### src/rtl/pic_pkg.sv
// rtl/pic_pkg.sv - shared INTA sequencer state encoding and ISR decode helper
package pic_pkg;

    localparam logic [1:0] ST_IDLE  = 2'd0;
    localparam logic [1:0] ST_ACK1  = 2'd1;
    localparam logic [1:0] ST_WAIT2 = 2'd2;
    localparam logic [1:0] ST_ACK2  = 2'd3;

    localparam logic [2:0] SPURIOUS_ID = 3'd7;

    function automatic logic [7:0] onehot8(input logic [2:0] idx);
        onehot8 = 8'b0000_0001 << idx;
    endfunction

endpackage

### src/rtl/inta_sequencer_if.sv
// rtl/inta_sequencer_if.sv - acknowledge, resolver, cascade and data-bus signals of the INTA sequencer
interface inta_sequencer_if;

    logic       INTA_N;
    logic       IRQ_VALID;
    logic [2:0] IRQ_ID;
    logic       SNGL;
    logic       SPEN;
    logic [7:0] SLAVE_MASK;
    logic       CAS_ACK;
    logic [4:0] VECTOR_BASE;
    logic       AEOI;
    logic       FREEZE;
    logic [7:0] ISR_SET;
    logic [7:0] AEOI_CLR;
    logic [2:0] SLAVE_ADRESS;
    logic       CAS_DRIVE;
    logic [7:0] DATA_OUT;
    logic       DATA_OE;
    logic       BUSY;
    logic       TIMEOUT_ERR;

    modport master (
        output INTA_N, IRQ_VALID, IRQ_ID, SNGL, SPEN, SLAVE_MASK, CAS_ACK, VECTOR_BASE, AEOI,
        input  FREEZE, ISR_SET, AEOI_CLR, SLAVE_ADRESS, CAS_DRIVE, DATA_OUT, DATA_OE, BUSY, TIMEOUT_ERR
    );

    modport slave (
        input  INTA_N, IRQ_VALID, IRQ_ID, SNGL, SPEN, SLAVE_MASK, CAS_ACK, VECTOR_BASE, AEOI,
        output FREEZE, ISR_SET, AEOI_CLR, SLAVE_ADRESS, CAS_DRIVE, DATA_OUT, DATA_OE, BUSY, TIMEOUT_ERR
    );

endinterface

### src/rtl/inta_edge_detect.sv
// rtl/inta_edge_detect.sv - registers INTA_N and flags its falling and rising edges
module inta_edge_detect (
    input  logic CLK,
    input  logic RST,
    input  logic INTA_N,
    output logic fall,
    output logic rise
);

    logic inta_q;

    // Resetting to 0 means a strobe held low through reset must go high before it counts.
    always_ff @(posedge CLK or posedge RST) begin
        if (RST) begin
            inta_q <= 1'b0;
        end else begin
            inta_q <= INTA_N;
        end
    end

    assign fall = inta_q & ~INTA_N;
    assign rise = ~inta_q & INTA_N;

endmodule

### src/rtl/inta_sequencer.sv
// rtl/inta_sequencer.sv - 8259 two-pulse interrupt-acknowledge sequencer
module inta_sequencer
    import pic_pkg::*;
#(
    parameter int TIMEOUT_CYCLES = 64,
    parameter int CNT_W          = 8
) (
    input  logic           CLK,
    input  logic           RST,
    inta_sequencer_if.slave bus
);

    localparam logic [CNT_W-1:0] CNT_LAST = CNT_W'(TIMEOUT_CYCLES - 1);

    logic [1:0]       state;
    logic [2:0]       cur_id;
    logic             cur_valid;
    logic             respond;
    logic             isr_done;
    logic [CNT_W-1:0] cnt;
    logic             fall;
    logic             rise;
    logic             cascade_hit;

    inta_edge_detect u_edge (
        .CLK    (CLK),
        .RST    (RST),
        .INTA_N (bus.INTA_N),
        .fall   (fall),
        .rise   (rise)
    );

    assign cascade_hit = bus.SPEN & bus.IRQ_VALID & bus.SLAVE_MASK[bus.IRQ_ID];
    assign bus.BUSY    = (state != ST_IDLE);

    always_ff @(posedge CLK or posedge RST) begin
        if (RST) begin
            state            <= ST_IDLE;
            cur_id           <= 3'd0;
            cur_valid        <= 1'b0;
            respond          <= 1'b0;
            isr_done         <= 1'b0;
            cnt              <= '0;
            bus.FREEZE       <= 1'b0;
            bus.ISR_SET      <= 8'h00;
            bus.AEOI_CLR     <= 8'h00;
            bus.SLAVE_ADRESS <= 3'd0;
            bus.CAS_DRIVE    <= 1'b0;
            bus.DATA_OUT     <= 8'h00;
            bus.DATA_OE      <= 1'b0;
            bus.TIMEOUT_ERR  <= 1'b0;
        end else begin
            bus.ISR_SET     <= 8'h00;
            bus.AEOI_CLR    <= 8'h00;
            bus.TIMEOUT_ERR <= 1'b0;

            case (state)
                ST_IDLE: begin
                    if (fall) begin
                        state      <= ST_ACK1;
                        cur_id     <= bus.IRQ_VALID ? bus.IRQ_ID : SPURIOUS_ID;
                        cur_valid  <= bus.IRQ_VALID;
                        isr_done   <= 1'b0;
                        bus.FREEZE <= 1'b1;
                        // A slave learns whether it responds only from CAS_ACK at the end of pulse 1.
                        if (bus.SNGL) begin
                            respond <= 1'b1;
                        end else if (bus.SPEN) begin
                            respond          <= ~cascade_hit;
                            bus.CAS_DRIVE    <= cascade_hit;
                            bus.SLAVE_ADRESS <= cascade_hit ? bus.IRQ_ID : 3'd0;
                        end else begin
                            respond <= 1'b0;
                        end
                    end
                end

                ST_ACK1: begin
                    if (rise) begin
                        state <= ST_WAIT2;
                        cnt   <= '0;
                        if (!bus.SNGL && !bus.SPEN) begin
                            respond <= bus.CAS_ACK;
                        end
                        if (cur_valid && (bus.SPEN || bus.SNGL || bus.CAS_ACK)) begin
                            bus.ISR_SET <= onehot8(cur_id);
                            isr_done    <= 1'b1;
                        end
                    end
                end

                ST_WAIT2: begin
                    if (fall) begin
                        state        <= ST_ACK2;
                        bus.DATA_OE  <= respond;
                        bus.DATA_OUT <= respond ? {bus.VECTOR_BASE, cur_id} : 8'h00;
                    end else if (cnt == CNT_LAST) begin
                        // Abort leaves the ISR bit set; software must clear it.
                        state            <= ST_IDLE;
                        cnt              <= '0;
                        bus.TIMEOUT_ERR  <= 1'b1;
                        bus.FREEZE       <= 1'b0;
                        bus.CAS_DRIVE    <= 1'b0;
                        bus.SLAVE_ADRESS <= 3'd0;
                        bus.DATA_OE      <= 1'b0;
                        bus.DATA_OUT     <= 8'h00;
                    end else begin
                        cnt <= cnt + 1'b1;
                    end
                end

                ST_ACK2: begin
                    if (rise) begin
                        state            <= ST_IDLE;
                        bus.FREEZE       <= 1'b0;
                        bus.CAS_DRIVE    <= 1'b0;
                        bus.SLAVE_ADRESS <= 3'd0;
                        bus.DATA_OE      <= 1'b0;
                        bus.DATA_OUT     <= 8'h00;
                        if (bus.AEOI && isr_done) begin
                            bus.AEOI_CLR <= onehot8(cur_id);
                        end
                    end
                end

                default: state <= ST_IDLE;
            endcase
        end
    end

endmodule

### src/flat_wrapper.sv
// flat-port wrapper written by rule: the top's interface ports become plain ports
module inta_sequencer_flat import pic_pkg::*;
#(
    parameter int TIMEOUT_CYCLES = 64,
    parameter int CNT_W          = 8
)
  (CLK, RST, bus_INTA_N, bus_IRQ_VALID, bus_IRQ_ID, bus_SNGL, bus_SPEN, bus_SLAVE_MASK, bus_CAS_ACK, bus_VECTOR_BASE, bus_AEOI, bus_FREEZE, bus_ISR_SET, bus_AEOI_CLR, bus_SLAVE_ADRESS, bus_CAS_DRIVE, bus_DATA_OUT, bus_DATA_OE, bus_BUSY, bus_TIMEOUT_ERR);
  inta_sequencer_if bus_i ();
  input  logic CLK;
  input  logic RST;
  input wire logic [$bits(bus_i.INTA_N)-1:0] bus_INTA_N;
  input wire logic [$bits(bus_i.IRQ_VALID)-1:0] bus_IRQ_VALID;
  input wire logic [$bits(bus_i.IRQ_ID)-1:0] bus_IRQ_ID;
  input wire logic [$bits(bus_i.SNGL)-1:0] bus_SNGL;
  input wire logic [$bits(bus_i.SPEN)-1:0] bus_SPEN;
  input wire logic [$bits(bus_i.SLAVE_MASK)-1:0] bus_SLAVE_MASK;
  input wire logic [$bits(bus_i.CAS_ACK)-1:0] bus_CAS_ACK;
  input wire logic [$bits(bus_i.VECTOR_BASE)-1:0] bus_VECTOR_BASE;
  input wire logic [$bits(bus_i.AEOI)-1:0] bus_AEOI;
  output wire logic [$bits(bus_i.FREEZE)-1:0] bus_FREEZE;
  output wire logic [$bits(bus_i.ISR_SET)-1:0] bus_ISR_SET;
  output wire logic [$bits(bus_i.AEOI_CLR)-1:0] bus_AEOI_CLR;
  output wire logic [$bits(bus_i.SLAVE_ADRESS)-1:0] bus_SLAVE_ADRESS;
  output wire logic [$bits(bus_i.CAS_DRIVE)-1:0] bus_CAS_DRIVE;
  output wire logic [$bits(bus_i.DATA_OUT)-1:0] bus_DATA_OUT;
  output wire logic [$bits(bus_i.DATA_OE)-1:0] bus_DATA_OE;
  output wire logic [$bits(bus_i.BUSY)-1:0] bus_BUSY;
  output wire logic [$bits(bus_i.TIMEOUT_ERR)-1:0] bus_TIMEOUT_ERR;
  assign bus_i.INTA_N = bus_INTA_N;
  assign bus_i.IRQ_VALID = bus_IRQ_VALID;
  assign bus_i.IRQ_ID = bus_IRQ_ID;
  assign bus_i.SNGL = bus_SNGL;
  assign bus_i.SPEN = bus_SPEN;
  assign bus_i.SLAVE_MASK = bus_SLAVE_MASK;
  assign bus_i.CAS_ACK = bus_CAS_ACK;
  assign bus_i.VECTOR_BASE = bus_VECTOR_BASE;
  assign bus_i.AEOI = bus_AEOI;
  assign bus_FREEZE = bus_i.FREEZE;
  assign bus_ISR_SET = bus_i.ISR_SET;
  assign bus_AEOI_CLR = bus_i.AEOI_CLR;
  assign bus_SLAVE_ADRESS = bus_i.SLAVE_ADRESS;
  assign bus_CAS_DRIVE = bus_i.CAS_DRIVE;
  assign bus_DATA_OUT = bus_i.DATA_OUT;
  assign bus_DATA_OE = bus_i.DATA_OE;
  assign bus_BUSY = bus_i.BUSY;
  assign bus_TIMEOUT_ERR = bus_i.TIMEOUT_ERR;
  inta_sequencer #(.TIMEOUT_CYCLES(TIMEOUT_CYCLES), .CNT_W(CNT_W)) u_core (.CLK(CLK), .RST(RST), .bus(bus_i));
endmodule
### config.mk
export PLATFORM = asap7
export DESIGN_NAME = inta_sequencer_flat
export DESIGN_NICKNAME = d
export VERILOG_FILES = /design/src/rtl/pic_pkg.sv /design/src/rtl/inta_sequencer_if.sv /design/src/rtl/inta_edge_detect.sv /design/src/rtl/inta_sequencer.sv /design/src/flat_wrapper.sv
export SDC_FILE = /design/constraint.sdc
export NUM_CORES = 1
export LEC_CHECK = 0
export BUFFER_PORTS_ARGS = -buffer_cell BUFx2_ASAP7_75t_R
export CELL_PAD_IN_SITES_DETAIL_PLACEMENT = 1
export CELL_PAD_IN_SITES_GLOBAL_PLACEMENT = 1
export CORE_MARGIN = 1
export CORE_UTILIZATION = 40
export CORNER = BC
export CTS_CLUSTER_SIZE = 8
export DETAILED_ROUTE_END_ITERATION = 7
export GPL_TIMING_DRIVEN = 1
export PLACE_DENSITY_LB_ADDON = 0.2
export SLEW_MARGIN = 20
export SYNTH_ARGS = -nofsm -noshare
export SYNTH_HDL_FRONTEND = slang
export SYNTH_SLANG_ARGS = --single-unit
### constraint.sdc
# times in ps, capacitances in fF
create_clock -name CLK -period 248 [get_ports CLK]
set_input_delay 74.4 -clock CLK [delete_from_list [all_inputs] [get_ports CLK]]
set_output_delay 74.4 -clock CLK [all_outputs]
set_load 10 [all_outputs]
# Word-level counts from Yosys, hierarchy flattened
# Cells that the tools add are included.
# W data, S select, Z words.
[word_totals] reg_bits=48 input_bits=24
[classes] n_addsub=1 order_cmp=1 n_eq_ne=14 n_shift=1 mux=55 bitwise=7 n_reduce_logical=21
[ops] operator="$mux W8" n=12
[ops] operator="$pmux W8 S2" n=2
[ops] operator="$mux W3" n=8
[ops] operator="$mux W1" n=20
[ops] operator="$ne A2 B1 Y1 const B" n=6
[ops] operator="$reduce_and A4 Y1" n=3
[ops] operator="$mux W2" n=5
[ops] operator="$pmux W3 S3" n=1
[ops] operator="$add A8 B1 Y8 const B" n=1
[ops] operator="$eq A8 B6 Y1 const B" n=1
[ops] operator="$pmux W2 S4" n=1
[ops] operator="$reduce_bool A2 Y1" n=4
[ops] operator="$shl A1 B3 Y8 const A" n=1
[ops] operator="$reduce_and A7 Y1" n=1
[ops] operator="$ne A2 B2 Y1 const B" n=3
[ops] operator="$pmux W1 S2" n=3
[ops] operator="$pmux W1 S3" n=2
[ops] operator="$reduce_and A3 Y1" n=2
[ops] operator="$reduce_and A5 Y1" n=1
[ops] operator="$and A1 B1 Y1" n=4
[ops] operator="$eq A2 B2 Y1 const B" n=2
[ops] operator="$lt A3 B4 Y1 const B" n=1
[ops] operator="$bmux W1 S3" n=1
[ops] operator="$logic_and A1 B1 Y1" n=3
[ops] operator="8 further kinds" n=12

# Logic depth before layout (Yosys ltp)
# Gate-level depths: netlist of run 1.
[depth] ltp_word=8 ltp_mapped=8 depth_no_buf=6

# Cells and area by module
# Synthesis of run 1 repeated with hierarchy kept, for this count alone.
[hier_totals] cells_unflattened=225 hier_area_um2=33.272
[modules_own_cells] mod="inta_sequencer" instances=1 cells_each=220 area_each_um2=32.572 seq_area_each_um2=17.817
[modules_own_cells] mod="inta_edge_detect" instances=1 cells_each=5 area_each_um2=0.700 seq_area_each_um2=0.379

# Worst setup path after synthesis of run 1
# OpenSTA, ideal clock, no wires.
[synth_path] path_type="reg-to-reg" startpoint="reg u_core.cnt[1]" endpoint="reg u_core.bus.SLAVE_ADRESS[0] (netlist name)" setup_ps=14.6 arrival_time_ps=201.6 required_time_ps=233.4 slack_ps=31.9 stages_incl_launch_ff=7 synth_period_minus_slack_ps=216.1 path_cell_list="DFFASRHQNx1 > OR4x2 > OR5x1 > AOI22x1 > AND2x4 > AND3x1 > OR2x2"
[synth_via] elab_chain_cells=3
[synth_lines] item="from (decl)" line="inta_sequencer.sv:20" source="logic [CNT_W-1:0] cnt;"
[synth_lines] item="from (signal assigned)" line="inta_sequencer.sv:108" source="cnt <= cnt + 1'b1;"
[synth_lines] item="$eq A8 B6 Y1" line="inta_sequencer.sv:97" source="end else if (cnt == CNT_LAST) begin"
[synth_lines] item="$ne A2 B1 Y1 (no source line)"
[synth_lines] item="$reduce_and A7 Y1 (no source line)"
# No other way between the ends.
# A chain may end at the register's enable or synchronous reset.

# Worst setup path in the final report of run 1
[layout_path] startpoint="reg u_core.state[0]" endpoint="out bus_BUSY"
[layout_via] elab_chain_cells=1
[layout_lines] item="from (decl)" line="inta_sequencer.sv:15" source="logic [1:0] state;"
[layout_lines] item="from (signal assigned)" line="inta_sequencer.sv:38" source="state <= ST_IDLE;"
[layout_lines] item="from (signal assigned)" line="inta_sequencer.sv:60" source="state <= ST_ACK1;"
[layout_lines] item="from (signal assigned)" line="inta_sequencer.sv:80" source="state <= ST_WAIT2;"
[layout_lines] item="$reduce_bool A2 Y1" line="inta_sequencer.sv:34" source="assign bus.BUSY = (state != ST_IDLE);"
[layout_lines] item="to (decl)" line="flat_wrapper.sv:27" source="output wire logic [$bits(bus_i.BUSY)-1:0] bus_BUSY;"
# No other way between the ends.

==> run_results.csv, run 1 <==
group,metric,value,unit
status,status,"completed",
setup_path,worstPathArrival,158,ps
finish,multi_input_area,12.98,sq um
synthesis,syn-instance-count,237,
sta,period_minus_slack,232.6,ps
routing,routed_wl,641,microns
global_routing,grt_max_degree,49,
setup_path,critPathSlowestCell,"DFFASRHQNx1",
synthesis,synth_top_area_share,53.40,%
global_routing,globalRoute.totalOverflow,0,
floorplan,coreArea,81.79,sq um
sta,clock_skew,4.940,ps
place,gp_congestion,0.5199,
sta,worst_slew_pin_slew,106.6,ps
finish,num_antenna_cells,0,
setup_path,worstSetupPathType,"reg2out",
global_routing,grt_pass1_wl,1.084,mm
sta,post-route-period-util,93.79,%
synthesis,synth_cell_types,30,
finish,syn_to_final_growth,25.76,%
routing,via_per_inst,5.743,
synthesis,yosys.area_share.xor_xnor,0.4707,%
finish,nets,370,
synthesis,synth_area,34.07,sq um
routing,dr.pass1.iters,3,
sta,maxSlewViolCount,0,
routing,drc_errors,0,
clocking,clk_path_buf_depth,2,
floorplan,dieArea,126.1,sq um
clocking,ctsRootBufferMaster,"BUFx2",
sta,setup_viol,0,
min_path,hold_path_class,"in2reg",
synthesis,synth_fa_ha_area_share,0.3851,%
routing,detail-route-antenna-nets,0,
global_routing,grt_util_all_layers,6.676,%
pwr,power_density,17580,nW/um^2
clocking,clk_pin_slew_worst_paths,34,ps
sta,totalNegativeSetupSlack,0,ps
synthesis,yosysWarnings,1,
synthesis,synth_compound_area_share,14.72,%
synthesis,yosysTopAreaCell,"DFFASRHQNx1",
clocking,ctsResizeCount,0,
clocking,cts_tree,"done",
clocking,ctsHtreeMaxLevel,2,
setup_path,worstSetupEndpointType,"output pin",
synthesis,ys_seq_area_share,53.40,%
pwr,ir_drop,4212,uV
sta,relSlewSlack,66.70,%
floorplan,rows,33,
setup_path,worst_setup_path_start_kind,"register",
clocking,postCtsSetupBuffers,0,
setup_path,path_cells,"BUFx3 > NAND2x1 > BUFx2",
pwr,power_leakage,0.01923,uW
routing,drt_first_iter_violations,46,
synthesis,yosys.area_share.simple,22.51,%
setup_path,crit_family,"buffers and inverters",
sta,finalHoldViolCount,0,
global_routing,grt_pass1_vias,2403,
floorplan,start_util,41.66,%
place,hpwl,510,microns
setup_path,cp_max_fo,8,
routing,dr_total_vias,2372,
synthesis,synth_area_leaders,"DFFASRHQNx1 (53%), INVx1 (6.8%), AND3x1 (5.1%), NOR2x1 (4.1%), AO22x1 (3.5%)",
setup_path,slowest_delay,48,ps
place,io_buffers,55,
floorplan,design.portCount,56,
finish,drive_gt1_share,30.26,%
finish,fill_cells,624,
sta,max_freq,4.299,GHz
clocking,cts.sinks,48,
clocking,cts_hold_buf,0,
floorplan,die_x,11.23,microns
floorplan,die_height,11.23,microns
clocking,cts_buffers,5,
synthesis,syn_area_per_cell,0.1438,sq um
synthesis,synth_seq_cells,48,
routing,wl_per_cell,1.552,microns
finish,post-route-util,52.39,%
setup_path,cp.required,174,ps
clocking,clock_latency,42,ps
synthesis,synth_comb_area_leader,"simple AND/OR/NAND/NOR gates",
finish,ff_latch_area,18.20,sq um
sta,rsz0062_at_grt,"false",
setup_path,cp_num_buf_inv,2,
flow_run,maxCapViolCount,0,
power by group:
part | switching (uW) | internal, uW
registers | 44.1 | 268
clock network | 97.9 | 51.6
logic | 190 | 102
stage by stage:
step	area, sq um	power, uW	worst slack, ps	hold slack, ps	cells
finish	42.85	753.5	15.40	34.63	413
global route	42.85	783.8	9.540	32.19	413
CTS	42.85	759.1	14.41	33.56	413
detailed placement	42.14	613.3	14.38	38.40	405
global placement	42.14	610.8	17.73	38.46	405
floorplan	36.13	550.4	31.87	36.99	284
cells in the mapped netlist:
library cell,number
AND2x2,10
AND2x4,1
AND3x1,20
AND5x1,3
AO21x1,11
AO221x2,1
AO22x1,9
AOI21x1,6
AOI22x1,1
BUFx2,5
BUFx3,2
DFFASRHQNx1,48
INVx1,53
MAJx2,1
NAND2x1,9
NOR2x1,16
NOR3x1,2
OA211x2,3
OA21x2,6
OA222x2,1
OAI21x1,5
OAI22x1,1
OR2x2,7
OR3x1,7
OR3x2,1
OR3x4,1
OR4x2,2
OR5x1,3
TIEHIx1,1
XNOR2x2,1
final timing paths:
check,startpoint,end,slack (ps),cells after the start
worst max register to register,u_core.cnt[2],u_core.bus.SLAVE_ADRESS[2],18,6
worst min-delay path,bus_INTA_N,u_core.u_edge.inta_q,35,1
worst max-delay path,u_core.state[0],bus_BUSY,15,3
max in group asynchronous,RST,u_core.bus.DATA_OE,159,3
worst min register to register,u_core.bus.CAS_DRIVE,u_core.bus.CAS_DRIVE,39,1
min in group asynchronous,RST,u_core.cnt[6],60,3
cell type report:
type | instances | area share, %
Clock buffer | 6 | 1.259
Clock inverter | 2 | 0.4083
Sequential cell | 48 | 42.46
Multi-Input combinational cell | 128 | 30.28
Tap cell | 66 | 4.491
Timing Repair Buffer | 62 | 10.79
Tie cell | 48 | 4.900
Inverter | 53 | 5.410
per-layer routing:
metal / routed length [microns] / share of wire [%] / GRT usage, % / up-vias
M7: 0 / 0 / 0 / -
M3: 316 / 49 / 13.70 / 110
M4: 62 / 9.7 / 2.615 / 32
M5: 29 / 4.5 / 2.245 / 0
M2: 232 / 36 / 14.09 / 1294
M6: 0 / 0 / 0 / 0
M1: - / - / - / 936
kinds of logic (layout without fill, tap and decap cells):
group / count (synthesis) / in the layout
AND/OR/NAND/NOR: 82 / 82
XOR/XNOR: 1 / 1
AO/OA/AOI/OAI: 44 / 44
buffers and inverters: 60 / 123
other: 1 / 48
flip-flops: 48 / 48
adder cells (fa/ha/maj): 1 / 1
sequential cells by signal, summed over array words and instances (netlist names):
name and flops:
u_core.bus.AEOI_CLR 8, u_core.bus.DATA_OUT 8, u_core.bus.ISR_SET 8, u_core.cnt 8, u_core.bus.SLAVE_ADRESS 3, u_core.cur_id 3, u_core.state 2, u_core.bus.CAS_DRIVE 1
u_core.bus.DATA_OE 1, u_core.bus.FREEZE 1, u_core.bus.TIMEOUT_ERR 1, u_core.cur_valid 1, u_core.isr_done 1, u_core.respond 1, u_core.u_edge.inta_q 1
cells in the final DEF (no fill, tap or decap), types with 2 or more instances in the layout:
cell type / instances
TIEHIx1: 48
BUFx2: 60
OR3x1: 7
OR5x1: 3
NOR3x1: 2
AND3x1: 20
OA21x2: 6
AOI21x1: 6
AND5x1: 3
INVx4: 2
OR4x2: 2
AO21x1: 11
DFFASRHQNx1: 48
OAI21x1: 5
INVx1: 53
NOR2x1: 16
AND2x2: 10
OR2x2: 7
NAND2x1: 9
BUFx3: 7
OA211x2: 3
AO22x1: 9
No activity file was read; power rests on OpenSTA's default activity.
==> inputs of run 2 (changes only) <==
--- a/config.mk
+++ b/config.mk
@@ -18,4 +18,6 @@
 export SLEW_MARGIN = 20
 export SYNTH_ARGS = -nofsm -noshare
 export SYNTH_HDL_FRONTEND = slang
+export SYNTH_HIERARCHICAL = 1
+export SYNTH_MINIMUM_KEEP_SIZE = 0
 export SYNTH_SLANG_ARGS = --single-unit
==> run_results.csv, run 2 <==
group,metric,value,unit
routing,detail-route-antenna-nets,0,
min_path,hold_path_class,"in2async",
setup_path,worstSetupEndpointType,"output pin",
sta,max_freq,4.327,GHz
global_routing,use_m2,13.32,%
routing,via_per_inst,5.614,
sta,finalHoldViolCount,0,
finish,num_antenna_cells,0,
finish,drive_gt1_share,33.73,%
setup_path,cp.required,174,ps
routing,drt_first_iter_violations,39,
clocking,cts.sinks,48,
global_routing,grt_pass1_wl,1.028,mm
clocking,ctsResizeCount,0,
finish,final_common_cell,"BUFx2",
synthesis,yosysMostFrequentCell,"INVx1",
global_routing,grt_util_all_layers,6.475,%
synthesis,synth_top_area_share,54.69,%
setup_path,r2r-start,"u_core/cnt[0]",
synthesis,yosysTopAreaCell,"DFFASRHQNx1",
pwr,power_density,20730,nW/um^2
finish,mostFrequentLayoutCells,"BUFx2 (60), INVx1 (52), DFFASRHQNx1 (48), TIEHIx1 (48), AND3x1 (17)",
synthesis,yosysWarnings,34,
setup_path,worst_setup_path_start_kind,"register",
sta,period_minus_slack,231.1,ps
routing,wl_per_cell,1.517,microns
routing,dr_total_vias,2268,
clocking,ctsHtreeMaxLevel,2,
place,io_buffers,55,
finish,fill_cells,588,
setup_path,r2r_end,"u_core/cnt[7]",
pwr,power_leakage,0.01884,uW
sta,post-route-period-util,93.18,%
synthesis,synth_async_sr_flop_share,100.0,%
sta,maxSlewViolCount,0,
status,status,"completed",
floorplan,die_x,11.12,microns
floorplan,rows,33,
place,hpwl,488.4,microns
sta,worst_slew_pin_slew,119.9,ps
floorplan,die_height,11.12,microns
setup_path,worstSetupPathType,"reg2out",
setup_path,cp_max_fo,10,
finish,nets,361,
synthesis,synth_ff_type,"DFFASRHQNx1",
flow_run,maxCapViolCount,0,
clocking,clock_latency,42,ps
synthesis,ys_seq_area_share,54.69,%
global_routing,m4_usage,2.155,%
global_routing,grt_pass1_vias,2280,
finish,syn_to_final_growth,26.86,%
global_routing,grt_max_degree,48,
clocking,cts_hold_buf,0,
global_routing,globalRoute.totalOverflow,0,
setup_path,worstPathArrival,157,ps
synthesis,synth_area_leaders,"DFFASRHQNx1 (55%), INVx1 (6.8%), AND3x1 (4.5%), AO22x2 (3.5%), OR3x1 (3.4%)",
synthesis,synth_seq_cells,48,
sta,totalNegativeSetupSlack,0,ps
global_routing,top_usage_layer,"M3",
synthesis,synth_area,33.27,sq um
global_routing,grt_util_m3,13.55,%
clocking,cts_tree,"done",
synthesis,synth_cell_types,33,
clocking,clk_path_buf_depth,2,
synthesis,synth_top_cells_by_count,"INVx1 (52), DFFASRHQNx1 (48), AND3x1 (17)",
clocking,cts_buffers,5,
routing,routed_wl,613,microns
synthesis,syn-instance-count,225,
routing,drc_errors,0,
pwr,p_total,875.0,uW
sta,relSlewSlack,62.53,%
clocking,ctsRootBufferMaster,"BUFx2",
setup_path,r2r_setup_slack,42,ps
routing,dr.pass1.iters,2,
pwr,ir_drop,3927,uV
setup_path,reg2reg_depth,5,
place,gp_congestion,0.5046,
floorplan,start_util,41.16,%
sta,setup_viol,0,
floorplan,coreArea,80.83,sq um
sta,clock_skew,4.829,ps
sta,rsz0062_at_grt,"false",
clocking,clk_pin_slew_worst_paths,33,ps
synthesis,syn_area_per_cell,0.1479,sq um
floorplan,design.portCount,56,
floorplan,dieArea,123.7,sq um
clocking,postCtsSetupBuffers,0,
[run 2: cell types whose count changed after synthesis, moves of 4 or more]
cell and delta:
AO22x1 -8, AO22x2 +8, NOR2x1 -8, OR2x2 -6, OR3x1 +6, AO21x1 -4, AOI21x1 -4, OR4x1 +4
[run 2: cell families (layout without fill, tap and decap cells)]
logic type	after synthesis	after routing	synth area share, %
buffers and inverters	58	125	8.545
and+or+nand+nor	72	72	20.16
xor gates and xnor gates	3	3	1.446
AOI/OAI and AO/OA	42	42	14.90
DFF	48	48	54.69
other	2	48	0.2629
[run 2: worst max path at each step]
stage,from,endpoint,slack (ps),cells after the start
global placement,bus_INTA_N,u_core/cnt[3],19,6
finish,u_core/state[0],bus_BUSY,17,3
detailed placement,bus_INTA_N,u_core/cnt[3],17,6
global route,u_core/state[0],bus_BUSY,10,3
floorplan,bus_INTA_N,u_core/bus.ISR_SET[6],36,6
CTS,u_core/state[1],bus_BUSY,3,2
[run 2: area by class of cell]
class,instances,area [sq um],area share (%)
sequential,48,18.20,43.11
timing repair buffer,64,4.797,11.36
clock inverter,2,0.1750,0.4145
multi-input combinational,117,12.15,28.77
clock buffer,6,0.5395,1.278
tie,48,2.100,4.974
inverter,53,2.333,5.527
tap,66,1.925,4.560
[run 2: worst max-delay path, cell delays in order (launching register included)]
cell         delay (ps)
DFFASRHQNx1          49
BUFx3                24
NAND2x1              12
BUFx2                27
[run 2: power breakdown]
group	internal, uW	switching, uW
combinational	147	233
sequential	293	54.7
clock	51.9	95.4
total	491	384
[run 2: metrics by stage]
stage	hold WS (ps)	setup slack [ps]	util [%]	std cells	cell area, sq um
2_1_floorplan	37.30	36.29	-	271	35.28
3_3_place_gp	38.63	19.14	50.79	391	41.06
3_5_place_dp	39.75	16.76	50.79	391	41.06
4_1_cts	24.21	3.331	51.68	399	41.77
5_1_grt	22.69	9.894	52.22	404	42.21
6_report	25.73	16.91	52.22	404	42.21
[run 2: per-layer routing]
layer | up-vias | wire, microns | share of wire (%)
M6 | 0 | 0 | 0
M4 | 45 | 42 | 6.9
M2 | 1224 | 222 | 36
M7 | - | 0 | 0
M1 | 904 | - | -
M3 | 95 | 314 | 51
M5 | 0 | 33 | 5.4
==> inputs of run 3 (changes only) <==
--- a/config.mk
+++ b/config.mk
@@ -11,6 +11,7 @@
 export CORE_MARGIN = 1
 export CORE_UTILIZATION = 40
 export CORNER = BC
+export CTS_BUF_LIST = BUFx2_ASAP7_75t_R
 export CTS_CLUSTER_SIZE = 8
 export DETAILED_ROUTE_END_ITERATION = 7
 export GPL_TIMING_DRIVEN = 1
==> run_results.csv, run 3 (synthesized netlist as in run 2, its figures left out) <==
group,metric,value,unit
status,status,"completed",
sta,totalNegativeSetupSlack,0,ps
pwr,ir_drop,3885,uV
sta,rsz0062_at_grt,"false",
routing,drc_errors,0,
pwr,power_leakage,0.01872,uW
global_routing,grt_max_degree,48,
clocking,postCtsSetupBuffers,0,
routing,wl_m2,222,microns
routing,drt_first_iter_violations,35,
clocking,cts.sinks,48,
finish,mostFrequentLayoutCells,"BUFx2 (60), INVx1 (52), DFFASRHQNx1 (48), TIEHIx1 (48), AND3x1 (17)",
finish,final_common_cell,"BUFx2",
floorplan,dieArea,123.7,sq um
place,hpwl,488.4,microns
sta,clock_skew,4.391,ps
routing,dr.pass1.iters,2,
routing,via_per_inst,5.661,
finish,multi_input_area,12.15,sq um
place,gp_congestion,0.5046,
pwr,p_total,859.4,uW
global_routing,grt_pass1_vias,2278,
sta,maxSlewViolCount,0,
floorplan,die_height,11.12,microns
clocking,cts_tree,"done",
setup_path,worst_setup_path_start_kind,"register",
floorplan,start_util,41.16,%
clocking,ctsResizeCount,0,
finish,nets,361,
setup_path,cp_max_fo,10,
clocking,cts_hold_buf,0,
routing,wl_m3,314,microns
global_routing,grt_util_all_layers,6.492,%
floorplan,coreArea,80.83,sq um
setup_path,worstSetupPathType,"reg2out",
setup_path,worstSetupEndpointType,"output pin",
clocking,cts_buffers,5,
global_routing,globalRoute.totalOverflow,0,
sta,max_freq,4.323,GHz
floorplan,design.portCount,56,
setup_path,worstPathArrival,157,ps
flow_run,maxCapViolCount,0,
clocking,clk_path_buf_depth,2,
routing,wl_m4,43,microns
finish,fill_cells,587,
place,io_buffers,55,
clocking,clock_latency,42,ps
sta,post-route-period-util,93.27,%
routing,dr_total_vias,2287,
finish,ff_latch_area,18.20,sq um
sta,finalHoldViolCount,0,
global_routing,grt_pass1_wl,1.029,mm
routing,wl_per_cell,1.517,microns
finish,drive_gt1_share,33.73,%
sta,setup_viol,0,
setup_path,cp.required,174,ps
clocking,ctsHtreeMaxLevel,2,
clocking,ctsRootBufferMaster,"BUFx2",
pwr,power_density,20420,nW/um^2
sta,relSlewSlack,62.09,%
min_path,hold_path_class,"in2async",
clocking,clk_pin_slew_worst_paths,33,ps
floorplan,die_x,11.12,microns
sta,period_minus_slack,231.3,ps
finish,num_antenna_cells,0,
routing,routed_wl,613,microns
sta,worst_slew_pin_slew,121.3,ps
routing,detail-route-antenna-nets,0,
finish,syn_to_final_growth,26.51,%
floorplan,rows,33,
## run 3: cell types whose count changed in the layout (fill, tap and decap cells not counted), sizes merged
cell  before  now
BUF       70   69
INV       55   56
## run 3: path summary, 6_finish.rpt
kind,start,end,slack (ps),depth (start not counted)
worst min-delay path,RST,u_core/u_edge/inta_q,26,2
worst max-delay path,u_core/state[0],bus_BUSY,17,3
worst min register to register,u_core/isr_done,u_core/isr_done,40,1
max in group asynchronous,RST,u_core/cnt[0],156,3
min in group CLK,bus_INTA_N,u_core/u_edge/inta_q,30,1
worst max register to register,u_core/cnt[0],u_core/cnt[7],42,5
## run 3: final cells by class
class | count | share of cell area, %
repair buffers | 64 | 11.40
clock inverters | 3 | 0.5542
well taps | 66 | 4.572
inverters | 53 | 5.542
flip-flops and latches | 48 | 43.23
multi-input cells | 117 | 28.85
clock buffers | 5 | 0.8659
tie cells | 48 | 4.988
## run 3: metal layers
layer	vias up	track usage [%]	part of all wire (%)
M1	904	-	-
M6	0	0	0
M2	1241	13.31	36
M5	0	2.612	5.4
M3	97	13.55	51
M4	45	2.253	7.0
M7	-	0	0
## run 3: through the flow
step	hold WS (ps)	setup WS (ps)	util [%]	std cells	instance area, sq um
4_1_cts	24.22	3.277	51.53	399	41.66
3_5_place_dp	39.75	16.76	50.79	391	41.06
2_1_floorplan	37.30	36.29	-	271	35.28
5_1_grt	22.46	9.634	52.07	404	42.09
3_3_place_gp	38.63	19.14	50.79	391	41.06
6_report	25.63	16.69	52.07	404	42.09
## run 3: critical path: stages (launching register included)
cell and delay, ps:
DFFASRHQNx1 49, BUFx3 24, NAND2x1 12, BUFx2 27
## run 3: report_power, final
part / total, uW / internal [uW] / switching [uW]
Clock: 132 / 35.2 / 96.4
Sequential: 348 / 293 / 54.8
Combinational: 380 / 147 / 234
Total: 859 / 475 / 385
